===== src/rtl/pe_layer_arbiter.sv =====
// GBA PPU per-pixel layer arbiter: picks the top-most visible layer and the
// blend-target layer from BG0-3, OBJ and backdrop over a two-stage pipeline.
module pe_layer_arbiter #(
  parameter int COLOR_W     = 15,
  parameter int LINE_PIXELS = 240
) (
  input  logic                 clk,
  input  logic                 rst_b,
  input  logic                 line_restart,
  input  logic                 in_valid,
  output logic                 in_ready,
  input  logic [4*COLOR_W-1:0] bg_color,
  input  logic [7:0]           bg_prio,
  input  logic [3:0]           bg_opaque,
  input  logic [3:0]           bg_enable,
  input  logic [COLOR_W-1:0]   obj_color,
  input  logic [1:0]           obj_prio,
  input  logic                 obj_opaque,
  input  logic                 obj_semi,
  input  logic                 obj_enable,
  input  logic [COLOR_W-1:0]   backdrop_color,
  output logic                 out_valid,
  input  logic                 out_ready,
  output logic [COLOR_W-1:0]   top_color,
  output logic [2:0]           top_layer,
  output logic [COLOR_W-1:0]   second_color,
  output logic [2:0]           second_layer,
  output logic                 top_obj_semi,
  output logic [7:0]           pixel_x,
  output logic                 line_end
);

  // Candidate slot 0 is OBJ, slots 1..4 are BG0..BG3; the slot number doubles
  // as the rank field of the sort key.
  localparam int         NCAND          = 5;
  localparam logic [4:0] KEY_NONE       = 5'h1F;
  localparam logic [2:0] LAYER_OBJ      = 3'd4;
  localparam logic [2:0] LAYER_BACKDROP = 3'd5;
  localparam logic [7:0] LAST_X         = 8'(LINE_PIXELS - 1);

  logic advance;

  logic [4:0]         key_d      [NCAND];
  logic [COLOR_W-1:0] color_d    [NCAND];

  logic               s1_valid_q;
  logic [4:0]         s1_key_q   [NCAND];
  logic [COLOR_W-1:0] s1_color_q [NCAND];
  logic               s1_semi_q;
  logic [COLOR_W-1:0] s1_backdrop_q;

  logic [2:0]         top_idx, sec_idx;
  logic [4:0]         top_key, sec_key;
  logic [COLOR_W-1:0] top_color_d, second_color_d;
  logic [2:0]         top_layer_d, second_layer_d;
  logic               top_semi_d;

  logic               out_valid_q;
  logic [COLOR_W-1:0] top_color_q, second_color_q;
  logic [2:0]         top_layer_q, second_layer_q;
  logic               top_semi_q;
  logic [7:0]         pixel_x_q;

  function automatic logic [2:0] slot_to_layer(input logic [2:0] slot);
    return (slot == 3'd0) ? LAYER_OBJ : slot - 3'd1;
  endfunction

  // A held bubble still blocks the stage: both stages move together or not at all.
  assign advance  = ~out_valid_q | out_ready;
  assign in_ready = advance & ~line_restart;

  always_comb begin
    key_d[0]   = (obj_enable & obj_opaque) ? {obj_prio, 3'd0} : KEY_NONE;
    color_d[0] = obj_color;
    for (int n = 0; n < 4; n++) begin
      key_d[n+1]   = (bg_enable[n] & bg_opaque[n]) ? {bg_prio[2*n +: 2], 3'(n + 1)} : KEY_NONE;
      color_d[n+1] = bg_color[n*COLOR_W +: COLOR_W];
    end
  end

  // NOTE: sequential state uses non-blocking assignments so every register
  // samples the pre-edge value of its neighbours, independent of block order.
  always_ff @(posedge clk or negedge rst_b) begin
    if (!rst_b) begin
      // NOTE: the pipeline data registers are few and small, so they are reset
      // too; this keeps post-reset outputs deterministic rather than X.
      s1_valid_q    <= 1'b0;
      s1_semi_q     <= 1'b0;
      s1_backdrop_q <= '0;
      for (int i = 0; i < NCAND; i++) begin
        s1_key_q[i]   <= KEY_NONE;
        s1_color_q[i] <= '0;
      end
    end else if (line_restart) begin
      s1_valid_q <= 1'b0;
    end else if (advance) begin
      s1_valid_q    <= in_valid & in_ready;
      s1_semi_q     <= obj_semi;
      s1_backdrop_q <= backdrop_color;
      for (int i = 0; i < NCAND; i++) begin
        s1_key_q[i]   <= key_d[i];
        s1_color_q[i] <= color_d[i];
      end
    end
  end

  // Keys are unique, so a strict less-than scan yields a single winner.
  always_comb begin
    // NOTE: every variable gets a default before the scans, so no path through
    // this block can leave a value unassigned and infer a latch.
    top_idx = 3'd0;
    top_key = s1_key_q[0];
    for (int i = 1; i < NCAND; i++) begin
      if (s1_key_q[i] < top_key) begin
        top_key = s1_key_q[i];
        top_idx = 3'(i);
      end
    end

    sec_idx = 3'd0;
    sec_key = KEY_NONE;
    for (int i = 0; i < NCAND; i++) begin
      if ((3'(i) != top_idx) && (s1_key_q[i] < sec_key)) begin
        sec_key = s1_key_q[i];
        sec_idx = 3'(i);
      end
    end

    if (top_key == KEY_NONE) begin
      top_layer_d = LAYER_BACKDROP;
      top_color_d = s1_backdrop_q;
    end else begin
      top_layer_d = slot_to_layer(top_idx);
      top_color_d = s1_color_q[top_idx];
    end

    // A backdrop top implies nothing else is visible, so second falls here too.
    if (sec_key == KEY_NONE) begin
      second_layer_d = LAYER_BACKDROP;
      second_color_d = s1_backdrop_q;
    end else begin
      second_layer_d = slot_to_layer(sec_idx);
      second_color_d = s1_color_q[sec_idx];
    end

    top_semi_d = (top_layer_d == LAYER_OBJ) & s1_semi_q;
  end

  always_ff @(posedge clk or negedge rst_b) begin
    if (!rst_b) begin
      out_valid_q    <= 1'b0;
      top_color_q    <= '0;
      second_color_q <= '0;
      top_layer_q    <= LAYER_BACKDROP;
      second_layer_q <= LAYER_BACKDROP;
      top_semi_q     <= 1'b0;
    end else if (line_restart) begin
      out_valid_q <= 1'b0;
    end else if (advance) begin
      out_valid_q    <= s1_valid_q;
      top_color_q    <= top_color_d;
      second_color_q <= second_color_d;
      top_layer_q    <= top_layer_d;
      second_layer_q <= second_layer_d;
      top_semi_q     <= top_semi_d;
    end
  end

  always_ff @(posedge clk or negedge rst_b) begin
    if (!rst_b) begin
      pixel_x_q <= '0;
    end else if (line_restart) begin
      pixel_x_q <= '0;
    end else if (out_valid_q & out_ready) begin
      pixel_x_q <= (pixel_x_q == LAST_X) ? 8'd0 : pixel_x_q + 8'd1;
    end
  end

  assign out_valid    = out_valid_q;
  assign top_color    = top_color_q;
  assign top_layer    = top_layer_q;
  assign second_color = second_color_q;
  assign second_layer = second_layer_q;
  assign top_obj_semi = top_semi_q;
  assign pixel_x      = pixel_x_q;
  assign line_end     = out_valid_q & (pixel_x_q == LAST_X);

endmodule

===== config.mk =====
export PLATFORM = asap7
export DESIGN_NAME = pe_layer_arbiter
export DESIGN_NICKNAME = d
export VERILOG_FILES = /design/src/rtl/pe_layer_arbiter.sv
export SDC_FILE = /design/constraint.sdc
export NUM_CORES = 1
export LEC_CHECK = 0
export ABC_AREA = 1
export BUFFER_PORTS_ARGS = -buffer_cell BUFx2_ASAP7_75t_R
export CAP_MARGIN = 20
export CORE_MARGIN = 1
export CORE_UTILIZATION = 48
export CORNER = BC
export CTS_BUF_LIST = BUFx8_ASAP7_75t_R
export DETAILED_ROUTE_END_ITERATION = 10
export PLACE_DENSITY = 0.66
export SLEW_MARGIN = 0
export SYNTH_ARGS = -nofsm -noshare
export SYNTH_HDL_FRONTEND = slang
export SYNTH_SLANG_ARGS = --single-unit

===== constraint.sdc =====
# times in ps, capacitances in fF
create_clock -name clk -period 1310 [get_ports clk]
set_clock_uncertainty 15 [all_clocks]
set_input_delay 0 -clock clk [delete_from_list [all_inputs] [get_ports clk]]
set_output_delay 0 -clock clk [all_outputs]
set_load 5 [all_outputs]

==> results of run 1 <==
## cell usage after synthesis (12+ instances only)
cell and number:
INVx1 136, AND3x1 17, OA22x2 12, NOR2x2 20, AOI21x1 73, DFFASRHQNx1 153, AND2x2 38, AO21x1 146
BUFx2 48, NOR2x1 176, AO221x1 13, AOI22x1 14, OA21x2 49, OAI21x1 74, NAND2x1 73
## placed cells by master, fill, tap and decap left out, types with 2 or more instances in the layout
cell type    synthesis  final
BUFx2               48    715
NOR2x1             176    175
DFFASRHQNx1        153    153
TIEHIx1              1    153
AO21x1             146    146
INVx1              136    137
OAI21x1             74     74
NAND2x1             73     73
AOI21x1             73     73
OA21x2              49     49
AND2x2              38     38
NOR2x2              20     21
BUFx8                0     18
AND3x1              17     17
AOI22x1             14     14
INVx2               11     13
AO221x1             13     13
OA22x2              12     12
NAND2x2              7      7
INVx5                2      6
INVx4                1      5
BUFx3                2      5
NAND3x1              4      4
INVx3                1      3
OA211x2              3      3
AOI211x1             3      3
NOR3x1               2      2
AND2x4               2      2
AO32x1               2      2
BUFx6f               3      2
## report_power, final
| part | leakage, nW | switching (mW) | internal (mW) |
|---|---|---|---|
| logic | 81.8 | 0.318 | 0.221 |
| clock network | 3.60 | 0.0728 | 0.0681 |
| registers | 17.9 | 0.0301 | 0.196 |
## per-layer routing
layer	part of all wire (%)	GRT usage, %
M2	38	30.4
M3	48	20.5
M4	11	3.21
M5	2.7	2.54
M6	0	0
M7	0	0
## worst max-delay path, delay by kind of cell (launching register included)
kind / cells / cell delay (ps)
AO/OA/AOI/OAI: 15 / 269
buffers and inverters: 5 / 100
flip-flops: 1 / 72
AND/OR/NAND/NOR: 17 / 300
## cell families (layout without fill, tap and decap cells)
group,Yosys count,in the layout
and+or+nand+nor,343,343
buffers and inverters,209,906
other,1,153
xor gates and xnor gates,1,1
AOI/OAI and AO/OA,392,392
DFF,153,153
## worst paths after layout
kind	end	slack, ps	cells after the start
min in group clk	s1_key_q[4]	2	6
max in group asynchronous	second_layer[2]	1157	6
hold reg to reg	second_layer[1]	24	1
hold / removal	top_color[11]	0.2	6
setup / recovery	second_color[12]	506	37
setup reg to reg	second_color[12]	506	37
## stage by stage
step,power [mW],cells
floorplan,0.650,1251
global route,0.935,2076
CTS,0.884,1829
global placement,0.716,1490
finish,0.906,2076
detailed placement,0.719,1491
## final cells by class
cell class,count,area [um2]
clock buffers,18,3.15
clock inverters,14,1.39
fillers,1437,91.6
inverters,151,6.95
multi-input cells,736,75.0
flip-flops and latches,153,58.0
well taps,128,3.73
tie cells,153,6.69
repair buffers,723,53.1
## sequential cells by signal, summed over array words and instances, names as in the netlist
register and flops:
s1_color_q 75, s1_backdrop_q 15, s1_key_q 15, second_color 15, top_color 15, pixel_x 8, second_layer 3, top_layer 3
out_valid 1, s1_semi_q 1, s1_valid_q 1, top_obj_semi 1
==> impl_metrics.toml, run 1 <==
[outcome]
status = "complete, but fails checks"
violations = "slew limit"

[yosys]
synth_ff_type = "DFFASRHQNx1"
ys_seq_area_share_pct = 40.0
ys_seq_elements = 153
synthTopCellsByArea = "DFFASRHQNx1 (40%), NOR2x1 (11%), AO21x1 (8.8%)"
synthXorXnorAreaFrac_pct = 0.111
synth.avg_cell_area_um2 = 0.132
yosysWarnings = 1
synth_top_area_share_pct = 40.0
synthArstFlopShare_pct = 100
synthCells = 1099
synthDistinctLibCells = 39
synth_comb_area_leader = "compound AO/OA/AOI/OAI gates"
synth_simple_gate_area_share_pct = 22.5
synth_top_cell_by_area = "DFFASRHQNx1"
yosys.area_share.adder_pct = 0
syn_area_um2 = 145
synth_compound_gate_area_share_pct = 29.1

[placement]
port_buffers = 163
post-place-ws_ps = 518
place_area_um2 = 163
dp_hpwl_mm = 2.49
gp_congestion = 0.589

[detailed_routing]
drc = 0
m2_length_mm = 1.55
via_per_inst = 6.40
ant_nets = 0
vias = 13300
m3_wirelength_mm = 1.95
post_drt_wl_per_cell_um = 1.96
wl_mm = 4.06
firstDrtPassIters = 4
drtIter0Drc = 334
route.m4.wl_um = 453

[setup_path]
cp_slowest_cell = "DFFASRHQNx1"
slowest_delay_ps = 72
reg2reg_from = "s1_key_q[18]"
cpMostUsedCell = "AOI21x1"
cp.required_ps = 1329
crit_start = "s1_key_q[18]"
cp.arrival_ps = 823
path_class = "reg -> reg"
start_kind = "flip-flop"
critPathMaxFanout = 31
cp-end-kind = "flip-flop"

[timing]
setup_viol = 0
timing.hold.ws_ps = 0.173
hold_violations = 0
min_period_ps = 804
relSlewSlack_pct = -17.4
max_freq_mhz = 1240
finalCritPeriodShare_pct = 61.4
setup_tns_ps = 0
rsz0062_at_grt = "no"
worst_slack_ps = 506
final_max_slew_viol_count = 57
tightest_slew_ps = 376

[run]
cap_viol_max_count = 0

[power_and_ir_drop]
irDropWorstVdd_v = 0.00154
power.density_mw_per_mm2 = 4360
power.leakage_nw = 103

[finish]
final_util_pct = 69.4
area_delta_synth_final_pct = 43.5
nNetsFinal = 2051
antenna_cells = 0
postLayoutCellArea_um2 = 208
layout-drive-gt1-share_pct = 46.5

[global_routing]
grt_usage_pct = 11.5
grt_pass1_wl_mm = 5.47
grt_max_degree = 114
grt_pass1_vias = 10800
gr-total-overflow = 0

[die]
die_h_um = 19.4
die_area_um2 = 375
core_um2 = 300
dieWidth_um = 19.4
rows = 64
start_util_pct = 48.4
ios = 164

[clock_tree]
cts_root_buf = "BUFx8"
numCtsBuffers = 17
clkLatencyLatePin_ps = 50
clk_pin_slew_ps = 14
cts_resized = 0
cts_hold_buf = 306
cts_max_path_buffers = 2
post_cts.repair.setup_buffers = 0
cts_tree = "done"
htreeDepth = 4
cts.sinks = 153

[min_path]
hold_class = "in -> async"
Note: power is estimated with default switching activity, not from simulation.
==> run 2: changes to the inputs <==
- clock period: 1310 -> 820 ps (I/O delays scaled with it)
==> run 2 against run 1 <==
Effect of this change:
- the run now ends clean
- wire length is 0.44% higher
- via count up 0.78%
- clock power increased by 74%
==> impl_metrics.toml, run 2 (synthesis gave the netlist of run 1 again) <==
[detailed_routing]
firstDrtPassIters = 4
drc = 0
drtIter0Drc = 272
route.m4.wl_um = 440
m2_length_mm = 1.53
vias = 13400
wl_mm = 4.08
post_drt_wl_per_cell_um = 1.96
ant_nets = 0
m3_wirelength_mm = 2.01
via_per_inst = 6.44
top_layer = "M5"

[timing]
rsz0062_at_grt = "no"
final_max_slew_viol_count = 0
timing.hold.ws_ps = 3.26
tightest_slew_ps = 294
setup_viol = 0
finalCritPeriodShare_pct = 95.7
max_freq_mhz = 1270
hold_violations = 0
relSlewSlack_pct = 7.98
setup_tns_ps = 0
min_period_ps = 784

[clock_tree]
post_cts.repair.setup_buffers = 0
clkLatencyLatePin_ps = 52
cts.sinks = 153
cts_resized = 0
cts_tree = "done"
cts_hold_buf = 308
clk_pin_slew_ps = 15
cts_max_path_buffers = 2
htreeDepth = 4
cts_root_buf = "BUFx8"
numCtsBuffers = 17

[setup_path]
path_buf_inv = 3
cpMostUsedCell = "OAI21x1"
start_kind = "flip-flop"
cp.required_ps = 839
cp_slowest_cell = "DFFASRHQNx1"
cp-end-kind = "flip-flop"
slowest_delay_ps = 74
path_delay_family = "simple AND/OR/NAND/NOR gates"
cp.arrival_ps = 803
path_class = "reg -> reg"
critPathMaxFanout = 31

[die]
core_um2 = 300
dieWidth_um = 19.4
rows = 64
ios = 164
die_h_um = 19.4
die_area_um2 = 375
start_util_pct = 48.4

[finish]
layout-drive-gt1-share_pct = 46.6
final_common_cell = "BUFx2"
largest-register = "s1_color_q"
nNetsFinal = 2054
largest_reg_flops = 75
antenna_cells = 0
final_util_pct = 70.2
most-common-layout-cells = "BUFx2 (714), NOR2x1 (175), DFFASRHQNx1 (153), TIEHIx1 (153), AO21x1 (146)"
area_delta_synth_final_pct = 45.1

[power_and_ir_drop]
share_comb_of_total_power_pct = 58.9
fin_total_pwr_mw = 1.47
power.share.switching_pct = 47.1
irDropWorstVdd_v = 0.00317
power.density_mw_per_mm2 = 7000
p_seq_share_pct = 24.4
power.leakage_nw = 104
power.internal_mw = 0.779
p_clk_share_pct = 16.7
switching_power_mw = 0.694

[placement]
port_buffers = 163
dp_hpwl_mm = 2.46
gp_congestion = 0.570

[global_routing]
grt_pass1_vias = 11100
grt_usage_pct = 11.6
grt_pass1_wl_mm = 5.53
gr-total-overflow = 0
grt_max_degree = 109

[run]
cap_viol_max_count = 0

[outcome]
status = "finished clean"

[min_path]
hold_class = "in -> reg"
-- run 2: layout make-up --
type                            count  area [um2]
Sequential cell                   153        58.0
Fill cell                        1451        89.3
Tap cell                          128        3.73
Inverter                          151        6.95
Clock buffer                       17        2.97
Clock inverter                     15        3.73
Tie cell                          153        6.69
Multi-Input combinational cell    736        75.0
Timing Repair Buffer              726        53.2
-- run 2: power by group through the flow --
stage	combinational, mW	clock (mW)	sequential [mW]
2_1_floorplan	0.686	0	0.353
4_1_cts	0.832	0.246	0.359
5_1_grt	0.904	0.255	0.363
3_5_place_dp	0.789	0	0.364
3_3_place_gp	0.785	0	0.364
6_report	0.868	0.245	0.359
-- run 2: worst paths after layout --
kind	from	cells past startpoint	endpoint	slack, ps
setup / recovery	s1_key_q[18]	37	second_color[8]	36
hold / removal	bg_opaque[2]	6	s1_key_q[9]	3
setup reg to reg	s1_key_q[18]	37	second_color[8]	36
hold reg to reg	second_layer[1]	1	second_layer[1]	24
max in group asynchronous	rst_b	6	s1_key_q[19]	684
min in group asynchronous	rst_b	6	top_color[12]	4
-- run 2: per-layer routing --
layer / up-vias / global-route usage [%]
M1: 5107 / -
M2: 7213 / 30.1
M3: 960 / 21.2
M4: 100 / 3.76
M5: 0 / 2.22
M6: 0 / 0
M7: - / 0
-- run 2: tightest hold or removal path: cells and delay by family --
family,cells,cell delay (ps)
AND/OR/NAND/NOR,1,17
buffers and inverters,4,44
AO/OA/AOI/OAI,1,18
-- run 2: stage by stage --
stage	instances	setup slack, ps	area (um2)
after floorplan	1251	180	152
after global placement	1495	65.2	163
after detailed placement	1495	50.8	163
after CTS	1835	45.3	192
after global routing	2079	1.69	210
final	2079	35.6	210
==> run 3: changes to the inputs <==
- ABC_AREA: 1 -> default
- BUFFER_PORTS_ARGS: -buffer_cell BUFx2_ASAP7_75t_R -> default
- DONT_BUFFER_PORTS: default -> 1
- PLACE_DENSITY: 0.66 -> 0.61
==> run 3 against run 2 <==
Effect of this change:
- the run now ends with hold timing unresolved
- sequential share of layout area grew 2.7 points
- synthesized area fell by 3.5%
- fmax increased by 21%
- global-route usage up 0.26 points
- design area is 8.9% lower
- critical path depth is 18 lower
- register-to-register slack improved by 140 ps
==> impl_metrics.toml, run 3 <==
[yosys]
synthCells = 1003
ys_seq_area_share_pct = 41.5
synth_top_area_share_pct = 41.5
synth_ff_type = "DFFASRHQNx1"
synth_top_cell_by_area = "DFFASRHQNx1"
syn_area_um2 = 140
synthArstFlopShare_pct = 100
synth.avg_cell_area_um2 = 0.139
synthDistinctLibCells = 45
yosys-top-cells-count = "AO21x1 (158), DFFASRHQNx1 (153), NOR2x1 (115)"
yosys.cell_count.top_type = "AO21x1"
synthTopCellsByArea = "DFFASRHQNx1 (41%), AO21x1 (9.9%), NOR2x1 (7.2%)"
yosysWarnings = 1
ys_seq_elements = 153

[die]
rows = 62
die_area_um2 = 364
die_h_um = 19.1
core_um2 = 285
ios = 164
dieWidth_um = 19.1
start_util_pct = 49.1

[min_path]
hold_class = "in -> reg"
worstHoldStart = "backdrop_color[11]"

[finish]
postLayoutCellArea_um2 = 191
nNetsFinal = 1783
largest_reg_flops = 75
final_util_pct = 67.2
area_delta_synth_final_pct = 36.9
antenna_cells = 0
final_common_cell = "BUFx2"
fill_cells = 1435
most-common-layout-cells = "BUFx2 (552), AO21x1 (158), DFFASRHQNx1 (153), TIEHIx1 (153), NOR2x1 (115)"
largest-register = "s1_color_q"
layout-drive-gt1-share_pct = 48.1
stdcell_count = 1804

[setup_path]
path_class = "reg -> reg"
path_buf_inv = 1
critPathMaxFanout = 19
path_delay_family = "compound AO/OA/AOI/OAI gates"
reg2reg_from = "s1_key_q[24]"
slowest_delay_ps = 79
start_kind = "flip-flop"
cp.required_ps = 842
crit_start = "s1_key_q[24]"
cp-end-kind = "flip-flop"
cp.arrival_ps = 669
cp_slowest_cell = "DFFASRHQNx1"
cp_cell_sequence = "NOR2x1 -> NAND2x1 -> AO32x1 -> OA21x2 -> AO221x1 -> OR3x1 -> AOI211x1 -> OA21x2 -> AO221x1 -> AOI221x1 -> OA21x2 -> NOR2x1 -> OAI21x1 -> AND4x1 -> OR3x2 -> AOI211x1 -> BUFx3 -> AOI211x1 -> OA31x2"

[detailed_routing]
via_per_inst = 7.08
vias = 12800
ant_nets = 0
m3_wirelength_mm = 2.11
m2_length_mm = 1.49
drc = 0
post_drt_wl_per_cell_um = 2.30
wl_mm = 4.16
drtIter0Drc = 340
firstDrtPassIters = 4
route.m4.wl_um = 413

[placement]
gp_congestion = 0.620
dp.cells = 1216
dp_hpwl_mm = 2.48
place_area_um2 = 145
post-place-ws_ps = 181
port_buffers = 0

[timing]
setup_viol = 0
worst_slack_ps = 173
relSlewSlack_pct = 37.6
setup_tns_ps = 0
final_max_slew_viol_count = 0
min_period_ps = 647
finalCritPeriodShare_pct = 78.9
timing.hold.ws_ps = -38.0
hold_violations = 43
rsz0062_at_grt = "no"
max_freq_mhz = 1550
tightest_slew_ps = 200

[clock_tree]
clk_pin_slew_ps = 14
cts_hold_buf = 251
clkLatencyLatePin_ps = 53
numCtsBuffers = 17
cts_root_buf = "BUFx8"
htreeDepth = 4
cts_tree = "done"
post_cts.repair.setup_buffers = 0
cts.sinks = 153
cts_max_path_buffers = 2

[outcome]
status = "complete, but fails checks"
violations = "hold timing"

[global_routing]
grt_max_degree = 152
gr-total-overflow = 0
grt_usage_pct = 11.9
grt_pass1_vias = 9952
grt_pass1_wl_mm = 5.38

[power_and_ir_drop]
share_comb_of_total_power_pct = 51.5
switching_power_mw = 0.495
power.share.switching_pct = 41.3
p_seq_share_pct = 29.0
irDropWorstVdd_v = 0.00257
power.internal_mw = 0.703
p_clk_share_pct = 19.5
fin_total_pwr_mw = 1.20
power.density_mw_per_mm2 = 6260
power.leakage_nw = 94.4

[run]
cap_viol_max_count = 0
-- run 3: kinds of logic after synthesis --
| family | synth area share (%) |
|---|---|
| adder cells (fa/ha/maj) | 0.188 |
| AO/OA/AOI/OAI | 32.7 |
| AND/OR/NAND/NOR | 18.5 |
| buffers and inverters | 6.75 |
| other | 0.0313 |
| flip-flops | 41.5 |
| XOR/XNOR | 0.344 |
-- run 3: final timing paths --
path / endpoint / cells after the start / slack, ps
setup / recovery: second_color[10] / 19 / 173
hold / removal: s1_backdrop_q[11] / 3 / -38
setup reg to reg: second_color[10] / 19 / 173
hold reg to reg: top_color[7] / 1 / 24
max in group asynchronous: s1_key_q[22] / 8 / 606
min in group asynchronous: second_layer[2] / 7 / 10
-- run 3: metal layers --
layer | GRT usage [%] | share of wire (%) | vias to the layer above
M7 | 0 | 0 | -
M6 | 0 | 0 | 0
M5 | 3.39 | 3.5 | 0
M4 | 3.60 | 9.9 | 138
M3 | 22.4 | 51 | 950
M2 | 29.0 | 36 | 6983
M1 | - | - | 4702
-- run 3: final cells by class --
type                       instances  area (um2)  share of cell area [%]
sequential                       153        58.0                    30.3
tie                              153        6.69                    3.50
inverter                          95        4.18                    2.19
tap                              124        3.62                    1.89
multi-input combinational        686        72.4                    37.8
timing repair buffer             561        41.7                    21.8
clock buffer                      19        3.32                    1.74
clock inverter                    13        1.56                   0.815
-- run 3: power by group through the flow --
stage / clock network (mW) / logic, mW / registers (mW)
floorplan: 0 / 0.476 / 0.339
global placement: 0 / 0.514 / 0.352
detailed placement: 0 / 0.516 / 0.352
CTS: 0.234 / 0.560 / 0.347
global route: 0.242 / 0.639 / 0.350
finish: 0.233 / 0.618 / 0.347
-- run 3: worst reg2reg max path, stage by stage, from the launching register on --
cell and delay, ps:
DFFASRHQNx1 79, NOR2x1 46, NAND2x1 19, AO32x1 24, OA21x2 23, AO221x1 22
OR3x1 37, AOI211x1 51, OA21x2 27, AO221x1 24, AOI221x1 13, OA21x2 23
NOR2x1 36, OAI21x1 25, AND4x1 28, OR3x2 19, AOI211x1 36, BUFx3 45
AOI211x1 22, OA31x2 22
